===== config.mk =====
export PLATFORM = asap7
export DESIGN_NAME = data_mem_ctrl
export DESIGN_NICKNAME = d
export VERILOG_FILES = /design/src/rtl/data_mem_ctrl.sv
export SDC_FILE = /design/constraint.sdc
export NUM_CORES = 1
export LEC_CHECK = 0
export BUFFER_PORTS_ARGS = -buffer_cell BUFx2_ASAP7_75t_R
export CAP_MARGIN = 0
export CORE_MARGIN = 1.2
export CORE_UTILIZATION = 56
export CORNER = BC
export DETAILED_ROUTE_END_ITERATION = 6
export GPL_ROUTABILITY_DRIVEN = 0
export GPL_TIMING_DRIVEN = 0
export MAX_ROUTING_LAYER = M5
export PLACE_DENSITY_LB_ADDON = 0.3
export SYNTH_ARGS = -nofsm -noshare
export SYNTH_HDL_FRONTEND = slang
export SYNTH_SLANG_ARGS = --single-unit

===== constraint.sdc =====
# times in ps, capacitances in fF
create_clock -name clk -period 480 [get_ports clk]
set_clock_uncertainty 10 [all_clocks]
set_input_delay 48 -clock clk [delete_from_list [all_inputs] [get_ports clk]]
set_output_delay 48 -clock clk [all_outputs]
set_load 10 [all_outputs]

===== src/rtl/data_mem_ctrl.sv =====
// data_mem_ctrl: byte-serial, big-endian load/store sequencer for a byte-wide data RAM,
// arbitrating round-robin between the MEM-stage CPU port and debug word reads.
module data_mem_ctrl #(
  parameter int NB_DATA = 32,
  parameter int NB_ADDR = 12,
  parameter int NB_BYTE = 8
) (
  input  logic               clk,
  input  logic               i_rst,
  input  logic               i_cpu_req,
  input  logic               i_cpu_we,
  input  logic [1:0]         i_cpu_size,
  input  logic               i_cpu_unsigned,
  input  logic [NB_ADDR-1:0] i_cpu_addr,
  input  logic [NB_DATA-1:0] i_cpu_wdata,
  output logic [NB_DATA-1:0] o_cpu_rdata,
  output logic               o_cpu_done,
  output logic               o_cpu_err,
  output logic               o_cpu_stall,
  input  logic               i_dbg_req,
  input  logic [NB_ADDR-1:0] i_dbg_addr,
  output logic [NB_DATA-1:0] o_dbg_rdata,
  output logic               o_dbg_done,
  output logic               o_ram_we,
  output logic [NB_ADDR-1:0] o_ram_addr,
  output logic [NB_BYTE-1:0] o_ram_wdata,
  input  logic [NB_BYTE-1:0] i_ram_rdata
);
  typedef enum logic [1:0] {IDLE, ACCESS, DONE} state_t;
  state_t state_q;
  logic [1:0] cnt_q, last_q, nm1;
  logic dbg_q, last_dbg_q, we_q, uns_q, cpu_done_q, dbg_done_q, cpu_err_q;
  logic gnt, gnt_dbg, misal;
  logic [NB_ADDR-1:0] addr_q, base;
  logic [NB_DATA-NB_BYTE-1:0] shift_q;
  logic [NB_DATA-1:0] wdata_q, wdata_al, cpu_rdata_q, dbg_rdata_q, word, res;
  assign gnt = i_cpu_req | i_dbg_req;
  assign gnt_dbg = i_dbg_req & (~i_cpu_req | ~last_dbg_q);
  assign nm1 = gnt_dbg ? 2'd3 : i_cpu_size == 2'b00 ? 2'd0 : i_cpu_size == 2'b01 ? 2'd1 : 2'd3;
  assign misal = ~gnt_dbg & ((nm1 == 2'd1 & i_cpu_addr[0]) | (nm1 == 2'd3 & |i_cpu_addr[1:0]));
  assign base = gnt_dbg ? i_dbg_addr & ~NB_ADDR'(3) : i_cpu_addr;
  // store data is left-aligned so the RAM byte always comes from the top of wdata_q
  assign wdata_al = i_cpu_wdata << {~nm1, 3'b000};
  assign word = {shift_q, i_ram_rdata};
  assign res = we_q ? '0 :
               last_q == 2'd0 ? {{(NB_DATA-NB_BYTE){~uns_q & word[NB_BYTE-1]}}, word[NB_BYTE-1:0]} :
               last_q == 2'd1 ? {{(NB_DATA-2*NB_BYTE){~uns_q & word[2*NB_BYTE-1]}}, word[2*NB_BYTE-1:0]} :
               word;
  assign o_ram_we = state_q == ACCESS & we_q;
  assign o_ram_addr = state_q == ACCESS ? addr_q + NB_ADDR'(cnt_q) : addr_q;
  assign o_ram_wdata = wdata_q[NB_DATA-1 -: NB_BYTE];
  assign o_cpu_rdata = cpu_rdata_q;
  assign o_cpu_done = cpu_done_q;
  assign o_cpu_err = cpu_err_q;
  assign o_cpu_stall = i_cpu_req & ~cpu_done_q;
  assign o_dbg_rdata = dbg_rdata_q;
  assign o_dbg_done = dbg_done_q;
  always_ff @(posedge clk or posedge i_rst) begin
    if (i_rst) begin
      state_q <= IDLE;
      cnt_q <= '0;
      last_q <= '0;
      dbg_q <= 1'b0;
      last_dbg_q <= 1'b1;
      we_q <= 1'b0;
      uns_q <= 1'b0;
      addr_q <= '0;
      wdata_q <= '0;
      shift_q <= '0;
      cpu_done_q <= 1'b0;
      cpu_err_q <= 1'b0;
      cpu_rdata_q <= '0;
      dbg_done_q <= 1'b0;
      dbg_rdata_q <= '0;
    end else begin
      case (state_q)
        IDLE: if (gnt) begin
          dbg_q <= gnt_dbg;
          addr_q <= base;
          we_q <= ~gnt_dbg & i_cpu_we;
          uns_q <= i_cpu_unsigned;
          last_q <= nm1;
          wdata_q <= wdata_al;
          cnt_q <= '0;
          state_q <= misal ? DONE : ACCESS;
          cpu_done_q <= misal;
          cpu_err_q <= misal;
        end
        ACCESS: begin
          cnt_q <= cnt_q + 2'd1;
          wdata_q <= wdata_q << NB_BYTE;
          shift_q <= word[NB_DATA-NB_BYTE-1:0];
          if (cnt_q == last_q) begin
            state_q <= DONE;
            dbg_done_q <= dbg_q;
            cpu_done_q <= ~dbg_q;
            dbg_rdata_q <= dbg_q ? res : '0;
            cpu_rdata_q <= dbg_q ? '0 : res;
          end
        end
        DONE: begin
          state_q <= IDLE;
          last_dbg_q <= dbg_q;
          cpu_done_q <= 1'b0;
          cpu_err_q <= 1'b0;
          cpu_rdata_q <= '0;
          dbg_done_q <= 1'b0;
          dbg_rdata_q <= '0;
        end
        default: state_q <= IDLE;
      endcase
    end
  end
endmodule


==> results of run 1 <==
cells in the final DEF (no fill, tap or decap), types with 4 or more instances in the layout:
master       instances
AO21x1              39
OR3x1               10
AO222x2              4
INVx1              133
XOR2x2               8
TIEHIx1            145
DFFASRHQNx1        145
AOI221x1             8
INVx3                4
AND3x1              20
NOR2x1              21
NAND2x1             29
BUFx2              243
OA211x2             12
OAI21x1             20
AO221x1              8
OAI22x1             49
AO32x1               5
AOI21x1             29
AOI22x1              9
BUFx3               11
AND2x2              10
OA21x2              34
BUFx10              16
AO22x1              27
INVx4                4
AND4x1               5
OR2x2                4
cell families after synthesis:
family	count (synthesis)
compound gates	245
xor+xnor	11
fa+ha+maj	1
buf+inv	191
other cells	1
flops	145
simple gates	105
cell usage after synthesis (4+ instances only):
library cell	instances
AND4x1	5
DFFASRHQNx1	145
BUFx3	11
AND3x1	20
OA21x2	34
AO32x1	5
NAND2x1	29
AOI221x1	8
XOR2x2	8
OAI22x1	49
AOI22x1	9
AO221x1	8
NOR2x1	21
INVx1	134
AO22x1	27
AND2x2	10
OR2x2	4
OA211x2	12
AO222x2	4
OAI21x1	20
AOI21x1	29
AO21x1	39
BUFx2	41
OR3x1	10
metal layers:
| metal | vias up | track usage | wire length, um |
|---|---|---|---|
| M5 | 0 | 0.0336 | 101 |
| M3 | 572 | 0.228 | 1230 |
| M6 | 0 | - | 0 |
| M2 | 4300 | 0.236 | 784 |
| M4 | 101 | 0.0290 | 234 |
| M1 | 2948 | - | - |
| M7 | - | - | 0 |
power breakdown:
group          internal (mW)  leakage [nW]  switching [mW]
registers              0.716          16.1           0.161
logic                  0.585          40.5            1.06
clock network          0.264          4.77           0.188
cell type report:
class,count,area [um^2],share of cell area
tap,100,2.92,0.0213
multi-input combinational,362,41.7,0.304
tie,145,6.34,0.0462
buffer,55,4.59,0.0335
clock buffer,22,4.36,0.0318
inverter,136,6.01,0.0438
sequential,145,55.0,0.401
clock inverter,10,0.875,0.00638
timing repair buffer,204,15.4,0.112
critical path, cell delays in order (launching register included):
cell and delay, ps:
DFFASRHQNx1 38, BUFx2 23, NOR2x1 13, FAx1 17
OR5x1 46, OR4x1 42, OR5x1 39, XOR2x2 26
BUFx2 25
registers in the layout, summed over array words and instances, names as in the netlist, 2 cells and up:
| signal | cells |
|---|---|
| o_cpu_rdata | 32 |
| state_q | 2 |
| last_q | 2 |
| o_dbg_rdata | 32 |
| cnt_q | 2 |
| addr_q | 12 |
| shift_q | 24 |
| wdata_q | 32 |
how the worst max path moves through the flow:
stage                   from  depth (start not counted)  slack (ps)              to
floorplan              i_rst                          1          45      last_dbg_q
global placement       i_rst                          2         -53      last_dbg_q
detailed placement  cnt_q[0]                          8         153  o_ram_addr[11]
CTS                 cnt_q[0]                          8          87  o_ram_addr[11]
global route        cnt_q[0]                          8          76  o_ram_addr[11]
finish              cnt_q[0]                          8          88  o_ram_addr[11]
what timing repair did:
action | 4_1_cts | 5_1_grt
hold endpoints to repair | 84 | 9
setup buffers | 0 | 0
hold buffers | 35 | 9
==> results.ini, run 1 <==
[run_status]
status = finished with violations
violations = negative hold slack

[clock_tree]
htreeDepth = 4
clk_latency_ps = 62
cts_tree = done
post_cts_resized = 0
numCtsBuffers = 17
root_buffer = BUFx4
cts_buffer_depth = 2
clock_sinks = 145
clkSlewWorstSetupHoldPaths_ps = 13

[power_and_ir_drop]
p_leak_nw = 61.4
ir_drop_mv = 5.36
total_power_mw = 2.97
p_per_area_mw_per_mm2 = 21700

[yosys]
synth_top_cell_area_share = 0.512
postSynthAreaPerCell_um2 = 0.154
yosys.area_share.simple = 0.0884
synth-compound-area-share = 0.282
yosysWarnings = 1
async_reset_ff_frac = 1.00
synth_seq_cells = 145
netlist_instances = 699
synth_area_leaders = DFFASRHQNx1, OAI22x1, INVx1
synth_comb_area_leader = compound AO/OA/AOI/OAI gates
ys_types = 35
synthesis.area_um2 = 107
synthFlopType = DFFASRHQNx1
synth-seq-area-share = 0.512
yosys.area.top_type = DFFASRHQNx1
synthAdderAreaFrac = 0.00190
synthXorXnorAreaFrac = 0.0167

[placed_design]
dp_hpwl_um = 1810
dp_cells = 1103
post-place-ws_ps = 153
place_area_um2 = 129
port_buffers = 158

[detailed_routing]
antenna_left = 0
dr.pass1.iters = 4
routed-via-count = 7921
routed_via_density = 6.72
drt-initial-drc-count = 173
drc = 0
wl_um = 2350
wire_per_inst_um = 1.99

[die]
die_w_um = 16.2
ios = 161
rows = 50
dieArea_um2 = 264
core_um2 = 186
die_y_um = 16.2
initial_core_util = 0.577

[grt]
grt_pass1_vias = 7378
grt_pass1_wl_um = 3670
grt_usage = 0.141
grt_max_degree = 59
grt_overflow = 0

[layout]
fin_area_um2 = 137
final_util = 0.738
fin_cells = 1179
n_fill_cell = 955
syn2layout_area_growth_pct = 27.8
drive_above_1_share = 0.340
nNetsFinal = 1139
diodes = 0

[sta]
fin_crit_sh = 0.817
hold_violations = 3
hold_ws_ps = -0.220
worst_pin_slew_ps = 105
fin_crit_ps = 392
slew_violations = 0
slew_headroom = 0.673
setup_tns_ps = 0
rsz0062_at_grt = no
fin_ws_ps = 88.0
setup_viol = 0
max_freq_mhz = 2550

[worst_setup_path]
r2r_start = state_q[0]
crit_required_ps = 422
arrival_ps = 334
crit_path_max_fanout = 6
ff2ff_path_depth = 8
worstSetupStartpointType = flop
criticalPathCategory = reg2out
crit_path_end_kind = primary output
r2r_setup_slack_ps = 241
r2r_end = shift_q[3]

[worst_hold_path]
hp-class = in2async

[flow_run]
maxCapViolCount = 0

Power figures use the tool's default switching activity.
==> run 2, diff against run 1 <==
--- a/config.mk
+++ b/config.mk
@@ -5,10 +5,11 @@
 export SDC_FILE = /design/constraint.sdc
 export NUM_CORES = 1
 export LEC_CHECK = 0
+export ABC_AREA = 1
 export BUFFER_PORTS_ARGS = -buffer_cell BUFx2_ASAP7_75t_R
 export CAP_MARGIN = 0
 export CORE_MARGIN = 1.2
-export CORE_UTILIZATION = 56
+export CORE_UTILIZATION = 52
 export CORNER = BC
 export DETAILED_ROUTE_END_ITERATION = 6
 export GPL_ROUTABILITY_DRIVEN = 0
==> constraint.sdc (replaced) <==
# times in ps, capacitances in fF
create_clock -name clk -period 325 [get_ports clk]
set_clock_uncertainty 10 [all_clocks]
set_input_delay 32.5 -clock clk [delete_from_list [all_inputs] [get_ports clk]]
set_output_delay 32.5 -clock clk [all_outputs]
set_load 10 [all_outputs]
==> results.ini, run 2 <==
[power_and_ir_drop]
p_seq_frac = 0.242  ; -0.053
p_leak_nw = 84.2  ; +37%
swShare = 0.484  ; +0.0104
p_int_mw = 2.53  ; +61%
p_per_area_mw_per_mm2 = 29500  ; +36%
p_sw_mw = 2.37  ; +68%
clock_power_share = 0.143  ; -0.009
power_frac_comb = 0.614  ; +0.061
ir_drop_mv = 8.73  ; +63%

[yosys]
yosys.area.top_type = DFFASRHQNx1
synth_area_leaders = DFFASRHQNx1, NAND2x1, AOI21x1
netlist_instances = 896  ; +28%
synth_top_cell_area_share = 0.446  ; -0.0662
postSynthAreaPerCell_um2 = 0.138  ; -10%
async_reset_ff_frac = 1.00  ; unchanged
synth_most_common_cell = NAND2x1
synthFlopType = DFFASRHQNx1
synth_top_cells_by_count = NAND2x1, DFFASRHQNx1, INVx1
synth_seq_cells = 145  ; unchanged
yosysWarnings = 1  ; unchanged
ys_types = 37  ; +5.7%
synthesis.area_um2 = 123  ; +15%
synth-seq-area-share = 0.446  ; -0.0662

[worst_setup_path]
crit_path_max_fanout = 4  ; -2
path_buf_inv = 1  ; -1
r2r_start = state_q[1]
criticalPathCategory = reg2out
slowest_delay_ps = 49  ; +3 ps
crit_path_end_kind = primary output
crit_family = simple AND/OR/NAND/NOR gates
path_cells = NOR2x1 > FAx1 > NOR2x1 > NAND2x2 > NOR3x2 > NAND2x1 > XOR2x2 > BUFx2
arrival_ps = 276  ; -58 ps
slowest_stage = DFFASRHQNx1
cpMostUsedCell = NOR2x1
crit_required_ps = 283  ; -140 ps
worstSetupStartpointType = flop
r2r_end = wdata_q[28]
crit_path_start = addr_q[0]
r2r_setup_slack_ps = 89  ; -153 ps
ff2ff_path_depth = 11  ; +3

[grt]
grt_usage = 0.147  ; +0.00684
grt_overflow = 0  ; unchanged
grt_pass1_vias = 9361  ; +27%
grt_pass1_wl_um = 4660  ; +27%
grt_max_degree = 41  ; -31%

[die]
rows = 56  ; +12%
die_y_um = 17.8  ; +9.6%
initial_core_util = 0.532  ; -0.0458
core_um2 = 232  ; +25%
dieArea_um2 = 317  ; +20%
ios = 161  ; unchanged
die_w_um = 17.8  ; +9.6%

[sta]
worst_pin_slew_ps = 106  ; +1.36 ps
setup_viol = 0  ; unchanged
setup_tns_ps = 0  ; unchanged
slew_violations = 0  ; unchanged
fin_crit_sh = 0.979
hold_ws_ps = 2.43  ; +2.65 ps
max_freq_mhz = 3140
rsz0062_at_grt = no
hold_violations = 0  ; -3
fin_crit_ps = 318
slew_headroom = 0.668  ; -0.00426

[detailed_routing]
routed-via-count = 9720  ; +23%
drc = 0  ; unchanged
routed_via_density = 6.28  ; -6.5%
dr.pass1.iters = 4  ; unchanged
wl_um = 2920  ; +24%
drt-initial-drc-count = 163  ; -5.8%
antenna_left = 0  ; unchanged
wire_per_inst_um = 1.88  ; -5.4%

[layout]
layout_commonest_cell = BUFx2
diodes = 0  ; unchanged
fin_area_um2 = 166  ; +21%
final_cell_mix = BUFx2, NAND2x1, DFFASRHQNx1, TIEHIx1, INVx1
fin_cells = 1548  ; +31%
syn2layout_area_growth_pct = 34.5
drive_above_1_share = 0.370  ; +0.0296
nNetsFinal = 1496  ; +31%

[worst_hold_path]
min_to = o_dbg_rdata[6]
hp-class = in2reg
min_path_cells = 5
worstHoldStart = i_ram_rdata[6]

[clock_tree]
clkSlewWorstSetupHoldPaths_ps = 12  ; about the same
cts_tree = done
clock_sinks = 145  ; unchanged
cts_buffer_depth = 2  ; unchanged
numCtsBuffers = 17  ; unchanged
clk_latency_ps = 63  ; about the same
root_buffer = BUFx4
htreeDepth = 4  ; unchanged

[flow_run]
maxCapViolCount = 0  ; unchanged

[placed_design]
port_buffers = 157  ; -0.63%
dp_hpwl_um = 2000  ; +10%
place_area_um2 = 145  ; +13%
dp_cells = 1312  ; +19%

[run_status]
status = complete, no violations

## run 2: how the worst max path moves through the flow
stage	to	slack (ps)	cells past startpoint
3_5_place_dp	o_ram_addr[11]	59	8
5_1_grt	o_ram_addr[8]	0.03	8
2_1_floorplan	o_ram_addr[11]	87	7
4_1_cts	o_ram_addr[11]	5	8
3_3_place_gp	last_dbg_q	34	2
6_report	o_ram_addr[8]	7	8
## run 2: worst reg2reg max path: cells and delay by family, from the launching register on
family | cells | stage delay (ps)
AO/OA/AOI/OAI | 2 | 17
AND/OR/NAND/NOR | 2 | 30
flip-flops | 1 | 42
buffers and inverters | 7 | 122
## run 2: metal layers
| metal | wire [um] | GRT usage | up-vias | share of wire |
|---|---|---|---|---|
| M2 | 957 | 0.229 | 5266 | 0.33 |
| M7 | 0 | - | - | 0 |
| M1 | - | - | 3698 | - |
| M6 | 0 | - | 0 | 0 |
| M4 | 266 | 0.0320 | 110 | 0.091 |
| M5 | 80 | 0.0219 | 0 | 0.027 |
| M3 | 1610 | 0.263 | 646 | 0.55 |
## run 2: cell families (layout without fill, tap and decap cells)
| logic type | Yosys count | count (layout) | share of synthesized area |
|---|---|---|---|
| AO/OA/AOI/OAI | 217 | 217 | 0.200 |
| XOR/XNOR | 13 | 13 | 0.0169 |
| adder cells (fa/ha/maj) | 1 | 1 | 0.00166 |
| buffers and inverters | 201 | 597 | 0.101 |
| flip-flops | 145 | 145 | 0.446 |
| other | 1 | 145 | 0.000355 |
| AND/OR/NAND/NOR | 318 | 318 | 0.234 |
## run 2: repair_timing
| item | in CTS | in global routing |
|---|---|---|
| hold buffers | 200 | 0 |
| endpoints found under the hold margin | 108 | 0 |
| setup buffers | 2 | 2 |
| resized for setup | 1 | 3 |
| setup endpoints to repair | 2 | 4 |
| pin swaps | 0 | 3 |
## run 2: stage by stage
stage	util	total power, mW	worst slack [ps]
2_1_floorplan	-	3.52	87.3
3_3_place_gp	0.622	3.93	33.8
3_5_place_dp	0.626	3.95	58.7
4_1_cts	0.714	4.88	4.91
5_1_grt	0.715	5.04	0.0286
6_report	0.715	4.90	6.81
## run 2: final cells by class
class,count,area [um^2]
Sequential cell,145,55.0
Tap cell,112,3.27
Timing Repair Buffer,364,27.4
Tie cell,145,6.34
Fill cell,1136,66.1
Clock inverter,9,0.802
Multi-Input combinational cell,549,55.9
Buffer,59,6.07
Inverter,142,6.44
Clock buffer,23,4.61
## run 2: power groups by stage
stage / clock (mW) / sequential (mW) / combinational (mW)
floorplan: 0 / 1.18 / 2.34
global placement: 0 / 1.20 / 2.73
detailed placement: 0 / 1.20 / 2.75
CTS: 0.704 / 1.19 / 2.99
global route: 0.727 / 1.20 / 3.12
finish: 0.701 / 1.19 / 3.01
==> run 3, diff against run 2 <==
--- a/config.mk
+++ b/config.mk
@@ -8,6 +8,7 @@
 export ABC_AREA = 1
 export BUFFER_PORTS_ARGS = -buffer_cell BUFx2_ASAP7_75t_R
 export CAP_MARGIN = 0
+export CORE_ASPECT_RATIO = 0.6
 export CORE_MARGIN = 1.2
 export CORE_UTILIZATION = 52
 export CORNER = BC
==> results.ini, run 3 (synthesized netlist as in run 2, its figures left out) <==
[worst_setup_path]
path_cells = NOR2x1 > FAx1 > NOR2x1 > NAND2x2 > NOR3x2 > NAND2x1 > XOR2x2 > BUFx2
r2r_start = state_q[0]
criticalPathCategory = reg2out
slowest_delay_ps = 49  ; about the same
timing.critical_path.to = o_ram_addr[11]
worstSetupStartpointType = flop
crit_path_max_fanout = 4  ; unchanged
crit_required_ps = 283  ; about the same
r2r_setup_slack_ps = 84  ; -4 ps
cpMostUsedCell = NOR2x1
arrival_ps = 274  ; -2 ps
ff2ff_path_depth = 9  ; -2
crit_path_end_kind = primary output
slowest_stage = DFFASRHQNx1
crit_path_start = addr_q[0]
r2r_end = wdata_q[26]

[placed_design]
post-place-ws_ps = 59.5  ; +0.852 ps
port_buffers = 157  ; unchanged
place_area_um2 = 144  ; -0.74%
dp_cells = 1285  ; -2.1%
dp_hpwl_um = 2160  ; +8.5%

[grt]
grt_pass1_wl_um = 4910  ; +5.5%
grt_pass1_vias = 9384  ; +0.25%
grt_overflow = 0  ; unchanged
grt_usage = 0.157  ; +0.00931
grt_max_degree = 59  ; +44%

[layout]
layout_commonest_cell = BUFx2
final_cell_mix = BUFx2, NAND2x1, DFFASRHQNx1, TIEHIx1, INVx1
multi_input_area_um2 = 55.9  ; unchanged
fin_cells = 1521  ; -1.7%
n_fill_cell = 1167  ; +2.7%
fin_area_um2 = 165  ; -0.45%
seqCellArea_um2 = 55.0  ; unchanged
diodes = 0  ; unchanged
syn2layout_area_growth_pct = 33.9
nNetsFinal = 1495  ; -0.067%
drive_above_1_share = 0.369  ; -0.000439

[power_and_ir_drop]
p_sw_mw = 2.39  ; +0.84%
p_leak_nw = 84.3  ; about the same
swShare = 0.481  ; -0.00290
ir_drop_mv = 12.9  ; +48%
total_power_mw = 4.97  ; +1.4%
clock_power_share = 0.149  ; +0.006
p_seq_frac = 0.240  ; -0.002
p_int_mw = 2.58  ; +2.0%
p_per_area_mw_per_mm2 = 30100  ; +1.9%
power_frac_comb = 0.611  ; -0.003

[sta]
max_freq_mhz = 3160  ; +0.48%
worst_pin_slew_ps = 123  ; +16.8 ps
slew_headroom = 0.616  ; -0.0526
fin_crit_sh = 0.974  ; -0.00472
slew_violations = 0  ; unchanged
fin_ws_ps = 8.35  ; +1.53 ps
hold_violations = 0  ; unchanged
fin_crit_ps = 317  ; -1.53 ps
setup_viol = 0  ; unchanged

[detailed_routing]
dr.max_layer_used = M5
antenna_left = 0  ; unchanged
m4_length_um = 420  ; +58%
drt-m2-wl_um = 1220  ; +27%
routed_via_density = 6.63  ; +5.5%
drc = 0  ; unchanged
wl_um = 3160  ; +8.4%
wire_per_inst_um = 2.08  ; +10%
dr.pass1.iters = 4  ; unchanged
drt-initial-drc-count = 201  ; +23%
wl_m3_um = 1420  ; -12%
routed-via-count = 10077  ; +3.7%

[clock_tree]
cts_tree = done
numCtsBuffers = 17  ; unchanged
clock_sinks = 145  ; unchanged
clk_latency_ps = 62  ; about the same
clkSlewWorstSetupHoldPaths_ps = 12  ; about the same
cts_buffer_depth = 2  ; unchanged
root_buffer = BUFx4
htreeDepth = 4  ; unchanged

[die]
die_w_um = 22.3  ; +25%
die_y_um = 14.3  ; -20%
dieArea_um2 = 319  ; +0.76%
rows = 43  ; -23%
core_um2 = 230  ; -0.77%
initial_core_util = 0.536  ; +0.00414
ios = 161  ; unchanged

[flow_run]
maxCapViolCount = 0  ; unchanged

[worst_hold_path]
hp-class = in2async

[run_status]
status = complete, no violations

run 3: power groups by stage:
stage / logic (mW) / registers [mW] / clock network (mW)
after floorplan: 2.34 / 1.18 / 0
after global placement: 2.74 / 1.20 / 0
after detailed placement: 2.76 / 1.20 / 0
after CTS: 3.00 / 1.19 / 0.744
after global routing: 3.14 / 1.20 / 0.764
final: 3.04 / 1.19 / 0.740
run 3: worst min path at each step:
stage,start,end
6_report,i_rst,wdata_q[25]
5_1_grt,i_cpu_addr[9],addr_q[9]
3_5_place_dp,wdata_q[5],wdata_q[5]
4_1_cts,i_cpu_wdata[15],wdata_q[15]
3_3_place_gp,wdata_q[4],wdata_q[4]
2_1_floorplan,i_cpu_addr[0],addr_q[0]
run 3: layer usage:
layer | up-vias | track usage
M1 | 3696 | -
M2 | 5422 | 0.301
M3 | 835 | 0.221
M4 | 124 | 0.0368
M5 | 0 | 0.0344
M6 | 0 | -
M7 | - | -
run 3: through the flow:
step / utilization / hold WS [ps] / TNS [ps]
2_1_floorplan: - / 24.4 / 0
3_3_place_gp: 0.624 / 28.7 / 0
3_5_place_dp: 0.627 / 29.1 / 0
4_1_cts: 0.716 / 0.0252 / 0
5_1_grt: 0.717 / 0.188 / -2.59
6_report: 0.717 / 0.0727 / 0
run 3: worst max-delay path, delay by kind of cell, from the launching register on:
family	cells	cell delay [ps]
simple gates	5	84
fa+ha+maj	1	26
flops	1	49
buf+inv	1	26
xor+xnor	1	24
run 3: area by class of cell:
cell class / instances / share of cell area
Tie cell: 145 / 0.0384
Inverter: 142 / 0.0391
Buffer: 59 / 0.0368
Multi-Input combinational cell: 549 / 0.339
Clock buffer: 27 / 0.0325
Sequential cell: 145 / 0.333
Tap cell: 86 / 0.0152
Timing Repair Buffer: 363 / 0.164
Clock inverter: 5 / 0.00239
run 3: timing repair:
item,CTS,global route
setup buffers,2,3
endpoints found under the setup margin,2,4
hold endpoints to repair,108,0
pin swaps,0,2
resized for setup,1,1
hold buffers,199,0
